### src/rtl/pipeline_hazard_controller_if.sv
// ---------------------------------------------------------------------------
// pipeline_hazard_controller_if
//
// Bundles every pipeline-facing signal of the hazard controller so that the
// datapath and the controller can be wired together with a single port.
//
// Parameters:
//   CNT_W            width of the performance counters
//
// Signals (direction seen from the controller, modport slave):
//   id_rs1, id_rs2           in   source registers of the instruction in ID
//   id_uses_rs1, id_uses_rs2 in   ID instruction really reads rs1 / rs2
//   ex_rs1, ex_rs2           in   source registers of the instruction in EX
//   ex_rd                    in   destination register in EX
//   ex_mem_read              in   instruction in EX is a load
//   ex_branch_taken          in   branch/jump resolved taken in EX
//   mem_rd, mem_reg_write    in   destination / write enable in MEM
//   wb_rd, wb_reg_write      in   destination / write enable in WB
//   dmem_req, dmem_ready     in   data-memory handshake
//   forward_a, forward_b     out  ALU operand source selects
//   pc_write, if_id_write    out  front-end update enables
//   if_id_flush              out  IF/ID loads a NOP
//   id_ex_bubble             out  ID/EX loads a NOP
//   pipe_freeze              out  back-end registers hold
//   mem_wb_bubble            out  suppress WB write while frozen
//   mem_timeout              out  sticky memory-timeout flag
//   stall_cycles             out  stall cycle counter
//   flush_count              out  branch flush counter
// ---------------------------------------------------------------------------
interface pipeline_hazard_controller_if #(
    parameter int CNT_W = 32
);
    logic [4:0]       id_rs1;
    logic [4:0]       id_rs2;
    logic             id_uses_rs1;
    logic             id_uses_rs2;
    logic [4:0]       ex_rs1;
    logic [4:0]       ex_rs2;
    logic [4:0]       ex_rd;
    logic             ex_mem_read;
    logic             ex_branch_taken;
    logic [4:0]       mem_rd;
    logic             mem_reg_write;
    logic [4:0]       wb_rd;
    logic             wb_reg_write;
    logic             dmem_req;
    logic             dmem_ready;
    logic [1:0]       forward_a;
    logic [1:0]       forward_b;
    logic             pc_write;
    logic             if_id_write;
    logic             if_id_flush;
    logic             id_ex_bubble;
    logic             pipe_freeze;
    logic             mem_wb_bubble;
    logic             mem_timeout;
    logic [CNT_W-1:0] stall_cycles;
    logic [CNT_W-1:0] flush_count;

    // The controller consumes pipeline status and produces control.
    modport slave (
        input  id_rs1, id_rs2, id_uses_rs1, id_uses_rs2,
        input  ex_rs1, ex_rs2, ex_rd, ex_mem_read, ex_branch_taken,
        input  mem_rd, mem_reg_write, wb_rd, wb_reg_write,
        input  dmem_req, dmem_ready,
        output forward_a, forward_b, pc_write, if_id_write, if_id_flush,
        output id_ex_bubble, pipe_freeze, mem_wb_bubble, mem_timeout,
        output stall_cycles, flush_count
    );

    // The pipeline datapath reports status and obeys control.
    modport master (
        output id_rs1, id_rs2, id_uses_rs1, id_uses_rs2,
        output ex_rs1, ex_rs2, ex_rd, ex_mem_read, ex_branch_taken,
        output mem_rd, mem_reg_write, wb_rd, wb_reg_write,
        output dmem_req, dmem_ready,
        input  forward_a, forward_b, pc_write, if_id_write, if_id_flush,
        input  id_ex_bubble, pipe_freeze, mem_wb_bubble, mem_timeout,
        input  stall_cycles, flush_count
    );
endinterface

### src/rtl/pipeline_hazard_controller.sv
// ---------------------------------------------------------------------------
// pipeline_hazard_controller
//
// Central hazard and sequencing controller for the 5-stage RV32I pipeline:
// operand forwarding selects, load-use stalls, taken-branch flushes, a full
// pipeline freeze while a data-memory access is outstanding, a memory
// timeout watchdog and saturating performance counters.
//
// Parameters:
//   TIMEOUT_CYCLES   consecutive frozen cycles that raise mem_timeout
//   CNT_W            performance counter width
//
// Ports:
//   clk      pipeline clock
//   reset    asynchronous active-high reset
//   hz       pipeline_hazard_controller_if.slave, all status and control
// ---------------------------------------------------------------------------
module pipeline_hazard_controller #(
    parameter int TIMEOUT_CYCLES = 64,
    parameter int CNT_W          = 32
) (
    input  logic                          clk,
    input  logic                          reset,
    pipeline_hazard_controller_if.slave   hz
);

    localparam int                WAIT_W   = $clog2(TIMEOUT_CYCLES + 1);
    localparam logic [WAIT_W-1:0] WAIT_MAX = WAIT_W'(TIMEOUT_CYCLES);

    typedef enum logic {
        RUN,
        WAIT
    } state_t;

    state_t             state;
    state_t             state_next;
    logic [WAIT_W-1:0]  wait_cnt;
    logic [WAIT_W-1:0]  wait_next;

    logic               freeze;
    logic               load_use_hazard;
    logic               branch_flush;
    logic               lu_stall;
    logic               lu_done;
    logic               timeout_flag;
    logic [CNT_W-1:0]   stall_cnt;
    logic [CNT_W-1:0]   flush_cnt;

    // Forwarding source for one ALU operand. The youngest producer (EX/MEM)
    // wins over MEM/WB, and x0 is never forwarded because it reads as zero.
    function automatic logic [1:0] fwd_select(
        input logic [4:0] rs,
        input logic       mem_wr,
        input logic [4:0] mem_dst,
        input logic       wb_wr,
        input logic [4:0] wb_dst
    );
        logic [1:0] sel;
        sel = 2'b00;
        if (mem_wr && (mem_dst != 5'd0) && (mem_dst == rs)) begin
            sel = 2'b10;
        end else if (wb_wr && (wb_dst != 5'd0) && (wb_dst == rs)) begin
            sel = 2'b01;
        end
        return sel;
    endfunction

    // Event decoding with the priority freeze > branch > load-use. The
    // lu_done term keeps a load-use stall to exactly one bubble even if the
    // hazard inputs stay asserted in the following cycle.
    always_comb begin
        freeze          = hz.dmem_req && !hz.dmem_ready;
        load_use_hazard = hz.ex_mem_read && (hz.ex_rd != 5'd0) &&
                          ((hz.id_uses_rs1 && (hz.id_rs1 == hz.ex_rd)) ||
                           (hz.id_uses_rs2 && (hz.id_rs2 == hz.ex_rd)));
        branch_flush    = !freeze && hz.ex_branch_taken;
        lu_stall        = !freeze && !hz.ex_branch_taken &&
                          load_use_hazard && !lu_done;
    end

    // Pipeline control outputs. Everything here is combinational, so reset
    // forces the reset values directly to make them take effect without
    // waiting for a clock edge, even while a freeze is being requested.
    always_comb begin
        hz.forward_a     = fwd_select(hz.ex_rs1, hz.mem_reg_write, hz.mem_rd,
                                      hz.wb_reg_write, hz.wb_rd);
        hz.forward_b     = fwd_select(hz.ex_rs2, hz.mem_reg_write, hz.mem_rd,
                                      hz.wb_reg_write, hz.wb_rd);
        hz.pc_write      = !freeze && !lu_stall;
        hz.if_id_write   = !freeze && !lu_stall;
        hz.if_id_flush   = branch_flush;
        hz.id_ex_bubble  = branch_flush || lu_stall;
        hz.pipe_freeze   = freeze;
        hz.mem_wb_bubble = freeze;
        if (reset) begin
            hz.forward_a     = 2'b00;
            hz.forward_b     = 2'b00;
            hz.pc_write      = 1'b1;
            hz.if_id_write   = 1'b1;
            hz.if_id_flush   = 1'b0;
            hz.id_ex_bubble  = 1'b0;
            hz.pipe_freeze   = 1'b0;
            hz.mem_wb_bubble = 1'b0;
        end
    end

    // Memory-wait FSM next state. wait_cnt counts the frozen cycles seen so
    // far in the current freeze and saturates at TIMEOUT_CYCLES so it never
    // wraps back below the watchdog threshold.
    always_comb begin
        state_next = state;
        wait_next  = wait_cnt;
        case (state)
            RUN: begin
                if (freeze) begin
                    state_next = WAIT;
                    wait_next  = WAIT_W'(1);
                end
            end
            WAIT: begin
                if (!freeze) begin
                    state_next = RUN;
                    wait_next  = '0;
                end else if (wait_cnt != WAIT_MAX) begin
                    wait_next  = wait_cnt + WAIT_W'(1);
                end
            end
            default: begin
                state_next = RUN;
                wait_next  = '0;
            end
        endcase
    end

    // Memory-wait FSM registers and the sticky watchdog flag. The flag sets
    // one edge after the count reaches the threshold and only reset clears
    // it; the freeze itself keeps going for as long as memory holds off.
    always_ff @(posedge clk or posedge reset) begin
        if (reset) begin
            state        <= RUN;
            wait_cnt     <= '0;
            timeout_flag <= 1'b0;
        end else begin
            state    <= state_next;
            wait_cnt <= wait_next;
            if (wait_cnt == WAIT_MAX) begin
                timeout_flag <= 1'b1;
            end
        end
    end

    // One-cycle memory of a load-use stall so the same hazard cannot stall
    // twice in a row.
    always_ff @(posedge clk or posedge reset) begin
        if (reset) begin
            lu_done <= 1'b0;
        end else begin
            lu_done <= lu_stall;
        end
    end

    // Saturating performance counters: they stick at all-ones rather than
    // wrapping so a long run never reports a misleadingly small value.
    always_ff @(posedge clk or posedge reset) begin
        if (reset) begin
            stall_cnt <= '0;
            flush_cnt <= '0;
        end else begin
            if ((freeze || lu_stall) && (stall_cnt != '1)) begin
                stall_cnt <= stall_cnt + CNT_W'(1);
            end
            if (branch_flush && (flush_cnt != '1)) begin
                flush_cnt <= flush_cnt + CNT_W'(1);
            end
        end
    end

    assign hz.mem_timeout  = timeout_flag;
    assign hz.stall_cycles = stall_cnt;
    assign hz.flush_count  = flush_cnt;

endmodule

### src/flat_wrapper.sv
// flat-port wrapper written by rule: the top's interface ports become plain ports
module pipeline_hazard_controller_flat 
#(
    parameter int TIMEOUT_CYCLES = 64,
    parameter int CNT_W          = 32
)
  (clk, reset, hz_id_rs1, hz_id_rs2, hz_id_uses_rs1, hz_id_uses_rs2, hz_ex_rs1, hz_ex_rs2, hz_ex_rd, hz_ex_mem_read, hz_ex_branch_taken, hz_mem_rd, hz_mem_reg_write, hz_wb_rd, hz_wb_reg_write, hz_dmem_req, hz_dmem_ready, hz_forward_a, hz_forward_b, hz_pc_write, hz_if_id_write, hz_if_id_flush, hz_id_ex_bubble, hz_pipe_freeze, hz_mem_wb_bubble, hz_mem_timeout, hz_stall_cycles, hz_flush_count);
  pipeline_hazard_controller_if #(.CNT_W(CNT_W)) hz_i ();
  input  logic clk;
  input  logic reset;
  input wire logic [$bits(hz_i.id_rs1)-1:0] hz_id_rs1;
  input wire logic [$bits(hz_i.id_rs2)-1:0] hz_id_rs2;
  input wire logic [$bits(hz_i.id_uses_rs1)-1:0] hz_id_uses_rs1;
  input wire logic [$bits(hz_i.id_uses_rs2)-1:0] hz_id_uses_rs2;
  input wire logic [$bits(hz_i.ex_rs1)-1:0] hz_ex_rs1;
  input wire logic [$bits(hz_i.ex_rs2)-1:0] hz_ex_rs2;
  input wire logic [$bits(hz_i.ex_rd)-1:0] hz_ex_rd;
  input wire logic [$bits(hz_i.ex_mem_read)-1:0] hz_ex_mem_read;
  input wire logic [$bits(hz_i.ex_branch_taken)-1:0] hz_ex_branch_taken;
  input wire logic [$bits(hz_i.mem_rd)-1:0] hz_mem_rd;
  input wire logic [$bits(hz_i.mem_reg_write)-1:0] hz_mem_reg_write;
  input wire logic [$bits(hz_i.wb_rd)-1:0] hz_wb_rd;
  input wire logic [$bits(hz_i.wb_reg_write)-1:0] hz_wb_reg_write;
  input wire logic [$bits(hz_i.dmem_req)-1:0] hz_dmem_req;
  input wire logic [$bits(hz_i.dmem_ready)-1:0] hz_dmem_ready;
  output wire logic [$bits(hz_i.forward_a)-1:0] hz_forward_a;
  output wire logic [$bits(hz_i.forward_b)-1:0] hz_forward_b;
  output wire logic [$bits(hz_i.pc_write)-1:0] hz_pc_write;
  output wire logic [$bits(hz_i.if_id_write)-1:0] hz_if_id_write;
  output wire logic [$bits(hz_i.if_id_flush)-1:0] hz_if_id_flush;
  output wire logic [$bits(hz_i.id_ex_bubble)-1:0] hz_id_ex_bubble;
  output wire logic [$bits(hz_i.pipe_freeze)-1:0] hz_pipe_freeze;
  output wire logic [$bits(hz_i.mem_wb_bubble)-1:0] hz_mem_wb_bubble;
  output wire logic [$bits(hz_i.mem_timeout)-1:0] hz_mem_timeout;
  output wire logic [$bits(hz_i.stall_cycles)-1:0] hz_stall_cycles;
  output wire logic [$bits(hz_i.flush_count)-1:0] hz_flush_count;
  assign hz_i.id_rs1 = hz_id_rs1;
  assign hz_i.id_rs2 = hz_id_rs2;
  assign hz_i.id_uses_rs1 = hz_id_uses_rs1;
  assign hz_i.id_uses_rs2 = hz_id_uses_rs2;
  assign hz_i.ex_rs1 = hz_ex_rs1;
  assign hz_i.ex_rs2 = hz_ex_rs2;
  assign hz_i.ex_rd = hz_ex_rd;
  assign hz_i.ex_mem_read = hz_ex_mem_read;
  assign hz_i.ex_branch_taken = hz_ex_branch_taken;
  assign hz_i.mem_rd = hz_mem_rd;
  assign hz_i.mem_reg_write = hz_mem_reg_write;
  assign hz_i.wb_rd = hz_wb_rd;
  assign hz_i.wb_reg_write = hz_wb_reg_write;
  assign hz_i.dmem_req = hz_dmem_req;
  assign hz_i.dmem_ready = hz_dmem_ready;
  assign hz_forward_a = hz_i.forward_a;
  assign hz_forward_b = hz_i.forward_b;
  assign hz_pc_write = hz_i.pc_write;
  assign hz_if_id_write = hz_i.if_id_write;
  assign hz_if_id_flush = hz_i.if_id_flush;
  assign hz_id_ex_bubble = hz_i.id_ex_bubble;
  assign hz_pipe_freeze = hz_i.pipe_freeze;
  assign hz_mem_wb_bubble = hz_i.mem_wb_bubble;
  assign hz_mem_timeout = hz_i.mem_timeout;
  assign hz_stall_cycles = hz_i.stall_cycles;
  assign hz_flush_count = hz_i.flush_count;
  pipeline_hazard_controller #(.TIMEOUT_CYCLES(TIMEOUT_CYCLES), .CNT_W(CNT_W)) u_core (.clk(clk), .reset(reset), .hz(hz_i));
endmodule
### config.mk
export PLATFORM = asap7
export DESIGN_NAME = pipeline_hazard_controller_flat
export DESIGN_NICKNAME = d
export VERILOG_FILES = /design/src/rtl/pipeline_hazard_controller_if.sv /design/src/rtl/pipeline_hazard_controller.sv /design/src/flat_wrapper.sv
export SDC_FILE = /design/constraint.sdc
export NUM_CORES = 1
export LEC_CHECK = 0
export ABC_AREA = 1
export BUFFER_PORTS_ARGS = -buffer_cell BUFx2_ASAP7_75t_R
export CORE_MARGIN = 2
export CORE_UTILIZATION = 45
export CORNER = BC
export DETAILED_ROUTE_END_ITERATION = 8
export GPL_TIMING_DRIVEN = 0
export PLACE_DENSITY_LB_ADDON = 0.05
export SETUP_SLACK_MARGIN = 40.0
export SKIP_LAST_GASP = 1
export SLEW_MARGIN = 20
export SYNTH_ARGS = -nofsm -noshare
export SYNTH_HDL_FRONTEND = slang
export SYNTH_SLANG_ARGS = --single-unit
export TNS_END_PERCENT = 10
### constraint.sdc
# times in ps, capacitances in fF
create_clock -name clk -period 840 [get_ports clk]
set_clock_uncertainty 5 [all_clocks]
set_input_delay 84 -clock clk [delete_from_list [all_inputs] [get_ports clk]]
set_output_delay 84 -clock clk [all_outputs]
set_load 10 [all_outputs]
* Yosys cells after proc, flatten, opt, wreduce, memory -nomap -nowiden *
Cells that the tools add are included.

storage, ports and cells
  input bits = 45
  output and inout port bits = 75
  flip-flop bits (word level) = 74

cells by class
  reductions and logical operators = 30
  muxes and demuxes = 15
  bitwise gates (word level) = 1
  add/sub/neg operators = 3
  equal/unequal tests = 12

operators by type and width
  kind                                                                     number
  32-bit by 1-bit adder with 32-bit output, second input constant          2
  32-bit inequality test, second input constant                            2
  5-bit equality test                                                      6
  7-bit two-way mux                                                        3
  1-bit logical AND                                                        18
  5-bit nonzero test                                                       3
  7-bit case mux with 2 select lines                                       1
  2-bit two-way mux                                                        4
  7-bit by 1-bit adder with 7-bit output, second input constant            1
  7-bit equality test, second input constant                               1
  1-bit two-way mux                                                        7
  7-bit inequality test, second input constant                             1
  1-bit zero test                                                          5
  1-bit logical OR                                                         3
  3-bit inequality test, second input constant                             1
  2-bit by 1-bit inequality test with 1-bit output, second input constant  1
  2-bit AND reduction                                                      1
  1-bit inverter                                                           1

* Logic depth before layout (Yosys ltp) *
Gate-level depths: netlist of run 1.

  word-level depth = 9
  depth in mapped cells = 11
  depth with buffers taken out = 11

* Worst setup path after synthesis of run 1 *
Ideal clock, no wire load.

  kind = input to output
  start point = input reset
  end point = output hz_pc_write
  arrival = 390.0 ps
  slack = 361.0 ps
  stages on the path = 3
  data required time = 751.0 ps
  path through = INVx1 -> NAND2x1 -> BUFx2

between the ends
  cells in the longest elaborated chain, start to end = 1

ends and longest elaborated chain
  element            line                RTL
  from (decl)        flat_wrapper.sv:10  input logic reset;
  1-bit two-way mux  n/a
  to (decl)          flat_wrapper.sv:28  output wire logic [$bits(hz_i.pc_write)-1:0] hz_pc_write;

Every way passes these cells.

* Worst setup path in the final report of run 1 *
  start point = input hz_dmem_req
  end point = output hz_pc_write

between the ends
  cells in the longest elaborated chain, start to end = 8

ends and longest elaborated chain
  element                          line                                                                RTL
  from (decl)                      flat_wrapper.sv:24                                                  input wire logic [$bits(hz_i.dmem_req)-1:0] hz_dmem_req;
  1-bit logical AND *              pipeline_hazard_controller.sv:72                                    freeze = hz.dmem_req && !hz.dmem_ready;
  via u_core.freeze                pipeline_hazard_controller.sv:40                                    logic freeze;
  1-bit zero test *                pipeline_hazard_controller.sv:77, pipeline_hazard_controller.sv:89
  1-bit logical AND (2 in series)  pipeline_hazard_controller.sv:77                                    lu_stall = !freeze && !hz.ex_branch_taken &&
  1-bit logical AND                pipeline_hazard_controller.sv:78                                    load_use_hazard && !lu_done;
  1-bit zero test                  pipeline_hazard_controller.sv:89                                    hz.pc_write = !freeze && !lu_stall;
  1-bit logical AND *              pipeline_hazard_controller.sv:89
  1-bit two-way mux *              pipeline_hazard_controller.sv:95                                    if (reset) begin

Mark *: on every way through the listed nets, which the timed path passes. The rest lies on a longest branch.

==> run metrics, run 1 <==
status=completed; count leader, synth=INVx1; CP arrival=275 ps; Max Freq=2.75 GHz; layout cell share with drive strength beyond 1=0.331; VDD IR max=0.00125 V; Starting DRT DRC Count=84; Core ar.=172 sq um; Main synth FF type=DFFASRHQNx1; Layout Nets=867; dpl ws=474 ps; Ant. Diodes=0; Resized Gates After CTS=0; Setup crit end kind=output pin; pin count of the biggest net entering global routing=31; wl on M2=637 microns; Least-Margin Pin Slew=90.6 ps; Final Wtd Congestion=0.568; worst hold start=u_core.wait_cnt[6]; CP delay by family, top=simple AND/OR/NAND/NOR gates; Async S/R FF share, synth=1.00; I/O pins=120; final setup margin=476 ps; slew margin rel.=0.717; synth unique cells=32; Overflow after GRT=0; Hold Crit Class=reg -> reg; Layout area overhead=21.3%; Seq/Total Area, Yosys=0.349; Vias=5630; WL/cell=1.86 microns; CP bufs+invs=6; CTS max path bufs=2; Clock Latency Late Sink=49 ps; largest stage delay on the critical path=26 ps; WL M4=114 microns; hold buffers post-CTS=0; CTS sink count=74; H-tree depth=3; Syn Inst Count=617; Detail Route Antenna Nets=0; CP Cell Sequence=BUFx2, INVx1, NOR2x2, INVx2, NAND2x1, AO21x1, INVx1, NAND2x1, NAND2x1, NAND2x1, BUFx2, BUFx2; Clk pin slew, worst setup/hold paths=18 ps; final max-slew violation count=0; worst setup path class=in -> out; CP Launch Type=primary input; Final Critical Period=364 ps; drc violations=0; final setup fails=0; PD cells=5010 nW/um^2; dpl hpwl=1420 microns; Mapped Avg Cell Area=0.130 sq um; global-route wire length before repair=2780 microns; Netlist Area Pre-Place=80.5 sq um; Slowest cell on crit path=NAND2x1; routed wl M3=849 microns; biggest area consumer among synthesized cells=DFFASRHQNx1; Final Hold Fails=0; vias in the first global route=5449; Clock Root Buffer=BUFx4; synth warn=1; GRT Total Usage=0.0707; DRT Pass-1 Iters=4; Leakage=53.1 nW; vias per std cell=6.10; CP startpoint=hz_dmem_req; total CTS buffers=9; Die Wd=17.4 microns; Seq cells post-synth=74; Setup TNS Final=0 ps; Worst path most repeated cell=NAND2x1; filler cell count=998; port bufs=119; worst-path fanout max=7; Synth area leaders=DFFASRHQNx1 (35%), XOR2x2 (13%), NAND2x1 (9.5%), NOR2x1 (9.5%), INVx1 (5.8%); crit share post-route=0.433; Rows=48; top cells by count, synth=INVx1 (106), NAND2x1 (87), NOR2x1 (87); Post-CTS Repair Setup Buffers=0; max cap viols=0; total wire length=1720 microns; Die H=17.4 microns; Crit path required time=751 ps; RSZ-0062 raised after global routing=no; die footprint=302 sq um; FF-to-FF Start=u_core.hz.stall_cycles[1]; TritonCTS clock tree=done; Yosys top cell area share=0.349; Initial Util=0.467
==> state kept, by name, indices dropped and copies added, names as in the netlist <==
register,flops
u_core.state,1
u_core.lu_done,1
u_core.hz.flush_count,32
u_core.wait_cnt,7
u_core.hz.stall_cycles,32
u_core.hz.mem_timeout,1
==> power breakdown <==
| group | total (W) | internal, W | switching (W) |
|---|---|---|---|
| registers | 0.000161 | 0.000130 | 0.0000309 |
| clock network | 0.0000971 | 0.0000478 | 0.0000494 |
| logic | 0.000231 | 0.0000807 | 0.000150 |
| total | 0.000489 | 0.000259 | 0.000230 |
==> kinds of logic after synthesis <==
family | count (synthesis) | share of synthesized area
AND/OR/NAND/NOR | 273 | 0.332
buffers and inverters | 122 | 0.0743
AO/OA/AOI/OAI | 76 | 0.103
flip-flops | 74 | 0.349
XOR/XNOR | 71 | 0.142
other | 1 | 0.000544
==> per-layer routing <==
layer  GRT usage  share of wire
M2         0.147           0.37
M3         0.144           0.49
M4        0.0239          0.066
M5        0.0300          0.067
M6             0              0
M7             0              0
==> placed cells by master, fill, tap and decap left out, types with 3 or more instances in the layout <==
| master | netlist | routed |
|---|---|---|
| AND2x2 | 22 | 22 |
| NOR3x1 | 11 | 11 |
| AO32x1 | 3 | 3 |
| AND4x1 | 5 | 5 |
| AO21x1 | 13 | 13 |
| DFFASRHQNx1 | 74 | 74 |
| XNOR2x2 | 5 | 5 |
| INVx2 | 4 | 5 |
| BUFx2 | 5 | 125 |
| AND3x1 | 19 | 19 |
| NAND2x2 | 5 | 5 |
| NOR2x2 | 5 | 5 |
| XOR2x2 | 64 | 64 |
| OAI21x1 | 34 | 34 |
| OR4x1 | 8 | 8 |
| BUFx4 | 0 | 9 |
| NAND2x1 | 87 | 87 |
| TIEHIx1 | 1 | 74 |
| AOI21x1 | 9 | 9 |
| OA21x2 | 16 | 16 |
| INVx1 | 106 | 105 |
| NAND3x1 | 14 | 14 |
| OR5x1 | 5 | 5 |
| BUFx3 | 3 | 3 |
| NOR2x1 | 87 | 87 |
==> final cells by class <==
type                       instances  area, sq um  area share
inverter                         111         4.96      0.0508
clock inverter                     3        0.248     0.00254
timing repair buffer             121         9.32      0.0955
clock buffer                      13         1.57      0.0161
tie                               74         3.24      0.0332
buffer                            11         1.04      0.0106
sequential                        74         28.1       0.287
multi-input combinational        420         46.4       0.475
tap                               96         2.80      0.0287
==> worst paths after layout <==
kind | endpoint | slack (ps) | cells past startpoint
worst min-delay path | u_core.wait_cnt[6] | 33 | 1
worst max register to register | u_core.hz.stall_cycles[18] | 576 | 8
worst max-delay path | hz_pc_write | 476 | 12
max in group asynchronous | u_core.state | 691 | 4
min in group asynchronous | u_core.hz.stall_cycles[29] | 48 | 2
worst min register to register | u_core.wait_cnt[6] | 33 | 1
==> through the flow <==
step / instances / instance area, sq um / total power (W) / utilization / hold slack, ps
global placement: 905 / 95.1 / 0.000394 / 0.553 / 32.6
CTS: 923 / 97.6 / 0.000494 / 0.567 / 33.3
finish: 923 / 97.6 / 0.000489 / 0.567 / 32.8
detailed placement: 907 / 95.8 / 0.000397 / 0.556 / 33.3
floorplan: 690 / 83.6 / 0.000352 / - / 31.2
global route: 923 / 97.6 / 0.000506 / 0.567 / 34.3
(Power assumes the default switching activity.)
==> run 2: changes to the inputs <==
ABC_AREA = 0   (was 1)
clock period = 340 ps   (was 840 ps; I/O delays follow)
==> run metrics, run 2 <==
worst setup path class=in -> out; Seq/Total Area, Yosys=0.436; final setup fails=0; clock share of power=0.175; Clock Root Buffer=BUFx4; global-route wire length before repair=2250 microns; Seq cells post-synth=74; Ant. Diodes=0; crit share post-route=0.870; Hold Crit Class=in -> async; Initial Util=0.467; dpl hpwl=1130 microns; TritonCTS clock tree=done; Setup TNS Final=0 ps; GRT Total Usage=0.0671; Combinational Power Share=0.464; WL/cell=1.94 microns; slew margin rel.=0.0975; FF-to-FF Start=u_core.hz.flush_count[1]; final max-slew violation count=0; fin cells=733; FF-to-FF setup slack=48 ps; Detail Route Antenna Nets=0; RSZ-0062 raised after global routing=no; top cells by count, synth=INVx1 (84), DFFASRHQNx1 (74), XNOR2x2 (69); Starting DRT DRC Count=97; Main synth FF type=DFFASRHQNx1; Layout area overhead=24.9%; Resized Gates After CTS=1; Least-Margin Pin Slew=289 ps; Layout Nets=687; routed wl M3=661 microns; Mapped Avg Cell Area=0.146 sq um; Clk pin slew, worst setup/hold paths=18 ps; CP Launch Type=primary input; max cap viols=0; port bufs=118; I/O pins=120; die footprint=255 sq um; synth warn=1; pin count of the biggest net entering global routing=78; H-tree depth=3; VDD IR max=0.00455 V; FF-to-FF path depth=6; Synth area leaders=DFFASRHQNx1 (44%), XNOR2x2 (17%), INVx1 (5.7%), AND4x1 (3.3%), OR4x1 (3.3%); Finished Core Util=0.583; worst-path fanout max=77; commonest non-fill, non-tap cell in the layout=BUFx2; layout cell share with drive strength beyond 1=0.403; reg2reg end=u_core.hz.flush_count[22]; DRT Pass-1 Iters=3; Syn Inst Count=440; PD cells=15900 nW/um^2; total wire length=1420 microns; Final Critical Period=296 ps; Vias=4691; vias per std cell=6.40; hold buffers post-CTS=0; Core ar.=138 sq um; Final Wtd Congestion=0.554; CP arrival=257 ps; most frequent cells in the layout=BUFx2 (130), INVx1 (83), DFFASRHQNx1 (74), TIEHIx1 (74), XNOR2x2 (69); Final Hold Fails=0; count leader, synth=INVx1; synth unique cells=28; final hold slack=2.76 ps; Die Wd=16.0 microns; Crit path required time=301 ps; CTS sink count=74; wl on M2=514 microns; CTS max path bufs=2; Clock Latency Late Sink=48 ps; status=completed; total power=0.00128 W; filler cell count=733; Leakage=45.6 nW; Die H=16.0 microns; net load switching power=0.000584 W; Post-CTS Repair Setup Buffers=0; WL M4=114 microns; drc violations=0; Netlist Area Pre-Place=64.4 sq um; Async S/R FF share, synth=1.00; biggest area consumer among synthesized cells=DFFASRHQNx1; Placed Cells=717; Sw Ratio=0.456; vias in the first global route=4468; total CTS buffers=9; Setup crit end kind=output pin; Flop pwr share=0.362; Max Freq=3.38 GHz; Internal Power=0.000697 W; Rows=43; Yosys top cell area share=0.436; Overflow after GRT=0
-- run 2: cell type report --
type	count	area (sq um)	share of cell area
Sequential cell	74	28.1	0.349
Timing Repair Buffer	118	8.60	0.107
Clock buffer	11	1.27	0.0158
Tie cell	74	3.24	0.0403
Inverter	84	3.70	0.0461
Buffer	12	0.875	0.0109
Tap cell	86	2.51	0.0312
Clock inverter	5	0.437	0.00544
Multi-Input combinational cell	269	31.7	0.395
-- run 2: logic make-up after synthesis --
logic type,share of synthesized area
compound gates,0.0550
xor+xnor,0.208
buf+inv,0.0707
flops,0.436
other cells,0.000680
simple gates,0.230
-- run 2: power groups by stage --
stage / combinational [W] / clock [W] / sequential (W)
3_3_place_gp: 0.000595 / 0 / 0.000470
4_1_cts: 0.000599 / 0.000227 / 0.000463
3_5_place_dp: 0.000598 / 0 / 0.000471
2_1_floorplan: 0.000482 / 0 / 0.000459
6_report: 0.000593 / 0.000224 / 0.000463
5_1_grt: 0.000613 / 0.000238 / 0.000469
-- run 2: layer usage --
metal | up-vias | share of wire | track usage
M7 | - | 0 | 0
M6 | 0 | 0 | 0
M5 | 0 | 0.091 | 0.0420
M4 | 107 | 0.080 | 0.0252
M3 | 249 | 0.47 | 0.125
M2 | 2555 | 0.36 | 0.139
M1 | 1780 | - | -
-- run 2: worst max path at each step --
| stage | to | depth (start not counted) | slack, ps | startpoint |
|---|---|---|---|---|
| finish | hz_pc_write | 5 | 44 | reset |
| global route | u_core.hz.flush_count[22] | 6 | 43 | u_core.hz.flush_count[1] |
| CTS | u_core.hz.flush_count[22] | 6 | 50 | u_core.hz.flush_count[1] |
| global placement | hz_forward_a[0] | 6 | 26 | reset |
| detailed placement | hz_forward_a[0] | 6 | 28 | reset |
| floorplan | hz_pc_write | 4 | 52 | reset |
-- run 2: worst max-delay path, cell delays in order --
cell and delay (ps):
BUFx2 19, INVx3 29, NAND2x1 48, BUFx2 21, BUFx2 25
-- run 2: per-stage QoR --
stage,cell area (sq um),setup slack (ps)
global placement,78.7,26.3
CTS,80.4,50.2
detailed placement,78.7,27.6
global route,80.4,42.9
finish,80.4,44.1
floorplan,67.6,52.0
==> run 3: changes to the inputs <==
CORE_MARGIN = 0.5   (was 2)
clock period = 350 ps   (was 340 ps; I/O delays follow)
==> run metrics, run 3 (synthesized netlist as in run 2, its figures left out) <==
dpl hpwl=944 microns; FF-to-FF path depth=6; filler cell count=803; VDD IR max=0.00449 V; CP delay by family, top=simple AND/OR/NAND/NOR gates; Slowest cell on crit path=DFFASRHQNx1; Clock Root Buffer=BUFx4; pin count of the biggest net entering global routing=78; reg2reg end=u_core.hz.flush_count[22]; CTS max path bufs=2; FF-to-FF setup slack=62 ps; DRT Pass-1 Iters=3; final setup margin=61.7 ps; CP arrival=318 ps; Setup TNS Final=0 ps; Max Freq=3.47 GHz; WL M4=89 microns; final max-slew violation count=0; Least-Margin Pin Slew=170 ps; GRT Total Usage=0.0936; Die Wd=13.0 microns; vias per std cell=6.41; Layout area overhead=24.9%; total CTS buffers=9; Setup crit end kind=register; drc violations=0; Detail Route Antenna Nets=0; WL/cell=1.69 microns; dpl ws=32.6 ps; Ant. Diodes=0; Rows=44; status=completed; max cap viols=0; die footprint=168 sq um; final std cell area, no fill=80.4 sq um; Initial Util=0.456; Die H=13.0 microns; RSZ-0062 raised after global routing=no; port bufs=118; Layout Nets=687; Post-CTS Repair Setup Buffers=0; worst hold start=hz_ex_mem_read; final setup fails=0; crit share post-route=0.824; CP Cell Sequence=OR4x2, OR5x1, OR4x2, OR3x2, OR4x2, XNOR2x1; PD cells=15400 nW/um^2; worst-path fanout max=7; hold buffers post-CTS=0; Overflow after GRT=0; hold endpoint=u_core.lu_done; Worst path most repeated cell=OR4x2; layout cell share with drive strength beyond 1=0.403; Area after DPL=78.7 sq um; Vias=4710; total power=0.00124 W; total wire length=1240 microns; TritonCTS clock tree=done; I/O pins=120; Hold Crit Class=in -> reg; Crit path required time=380 ps; CP Launch Type=register; FF-to-FF Start=u_core.hz.flush_count[1]; slew margin rel.=0.469; Clock Latency Late Sink=48 ps; CTS sink count=74; commonest non-fill, non-tap cell in the layout=BUFx2; worst setup path class=reg -> reg; Final Hold Fails=0; Final Wtd Congestion=0.539; largest stage delay on the critical path=56 ps; Starting DRT DRC Count=84; CP bufs+invs=0; vias in the first global route=4443; wl on M2=464 microns; Clk pin slew, worst setup/hold paths=18 ps; routed wl M3=610 microns; global-route wire length before repair=2000 microns; most frequent cells in the layout=BUFx2 (131), INVx1 (83), DFFASRHQNx1 (74), TIEHIx1 (74), XNOR2x2 (69); H-tree depth=3; Core ar.=141 sq um; Resized Gates After CTS=1; hold path depth=3; Leakage=45.6 nW; Final Critical Period=288 ps
[run 3: cell count changes in the layout (fill, tap and decap cells not counted)]
cell,change
BUFx12,+1
BUFx2,+1
BUFx8,-2
[run 3: area by class of cell]
type	instances	area [sq um]	share of cell area
repair buffers	118	8.60	0.107
inverters	84	3.70	0.0460
plain buffers	12	0.875	0.0109
well taps	88	2.57	0.0319
clock inverters	5	0.437	0.00544
multi-input cells	269	31.7	0.394
tie cells	74	3.24	0.0402
flip-flops and latches	74	28.1	0.349
clock buffers	11	1.22	0.0152
[run 3: layer usage]
| layer | share of wire | global-route usage | up-vias |
|---|---|---|---|
| M2 | 0.37 | 0.208 | 2565 |
| M4 | 0.072 | 0.0251 | 111 |
| M6 | 0 | 0 | 0 |
| M7 | 0 | 0 | - |
| M5 | 0.064 | 0.0415 | 0 |
| M3 | 0.49 | 0.186 | 254 |
| M1 | - | - | 1780 |
[run 3: worst min-delay path: stages]
cell and delay, ps:
BUFx2 11, AND3x1 12, AND4x1 14
[run 3: stage by stage]
step                utilization  cells  hold WS [ps]
floorplan                     -    513          32.8
global placement          0.558    719          34.4
detailed placement        0.558    719          35.0
CTS                       0.570    735          5.25
global route              0.570    735          4.93
finish                    0.570    735          7.29
[run 3: worst max path at each step]
stage	startpoint	to	cells after the start	slack (ps)
final	u_core.hz.flush_count[1]	u_core.hz.flush_count[22]	6	62
after global routing	u_core.hz.flush_count[1]	u_core.hz.flush_count[22]	6	56
after CTS	u_core.hz.flush_count[1]	u_core.hz.flush_count[22]	6	62
after detailed placement	reset	hz_forward_a[0]	6	33
after global placement	reset	hz_forward_a[0]	6	34
after floorplan	reset	hz_pc_write	4	60
[run 3: power by group]
part	switching, W	internal (W)
logic	0.000359	0.000214
clock network	0.000121	0.0000935
registers	0.0000823	0.000367
total	0.000562	0.000674
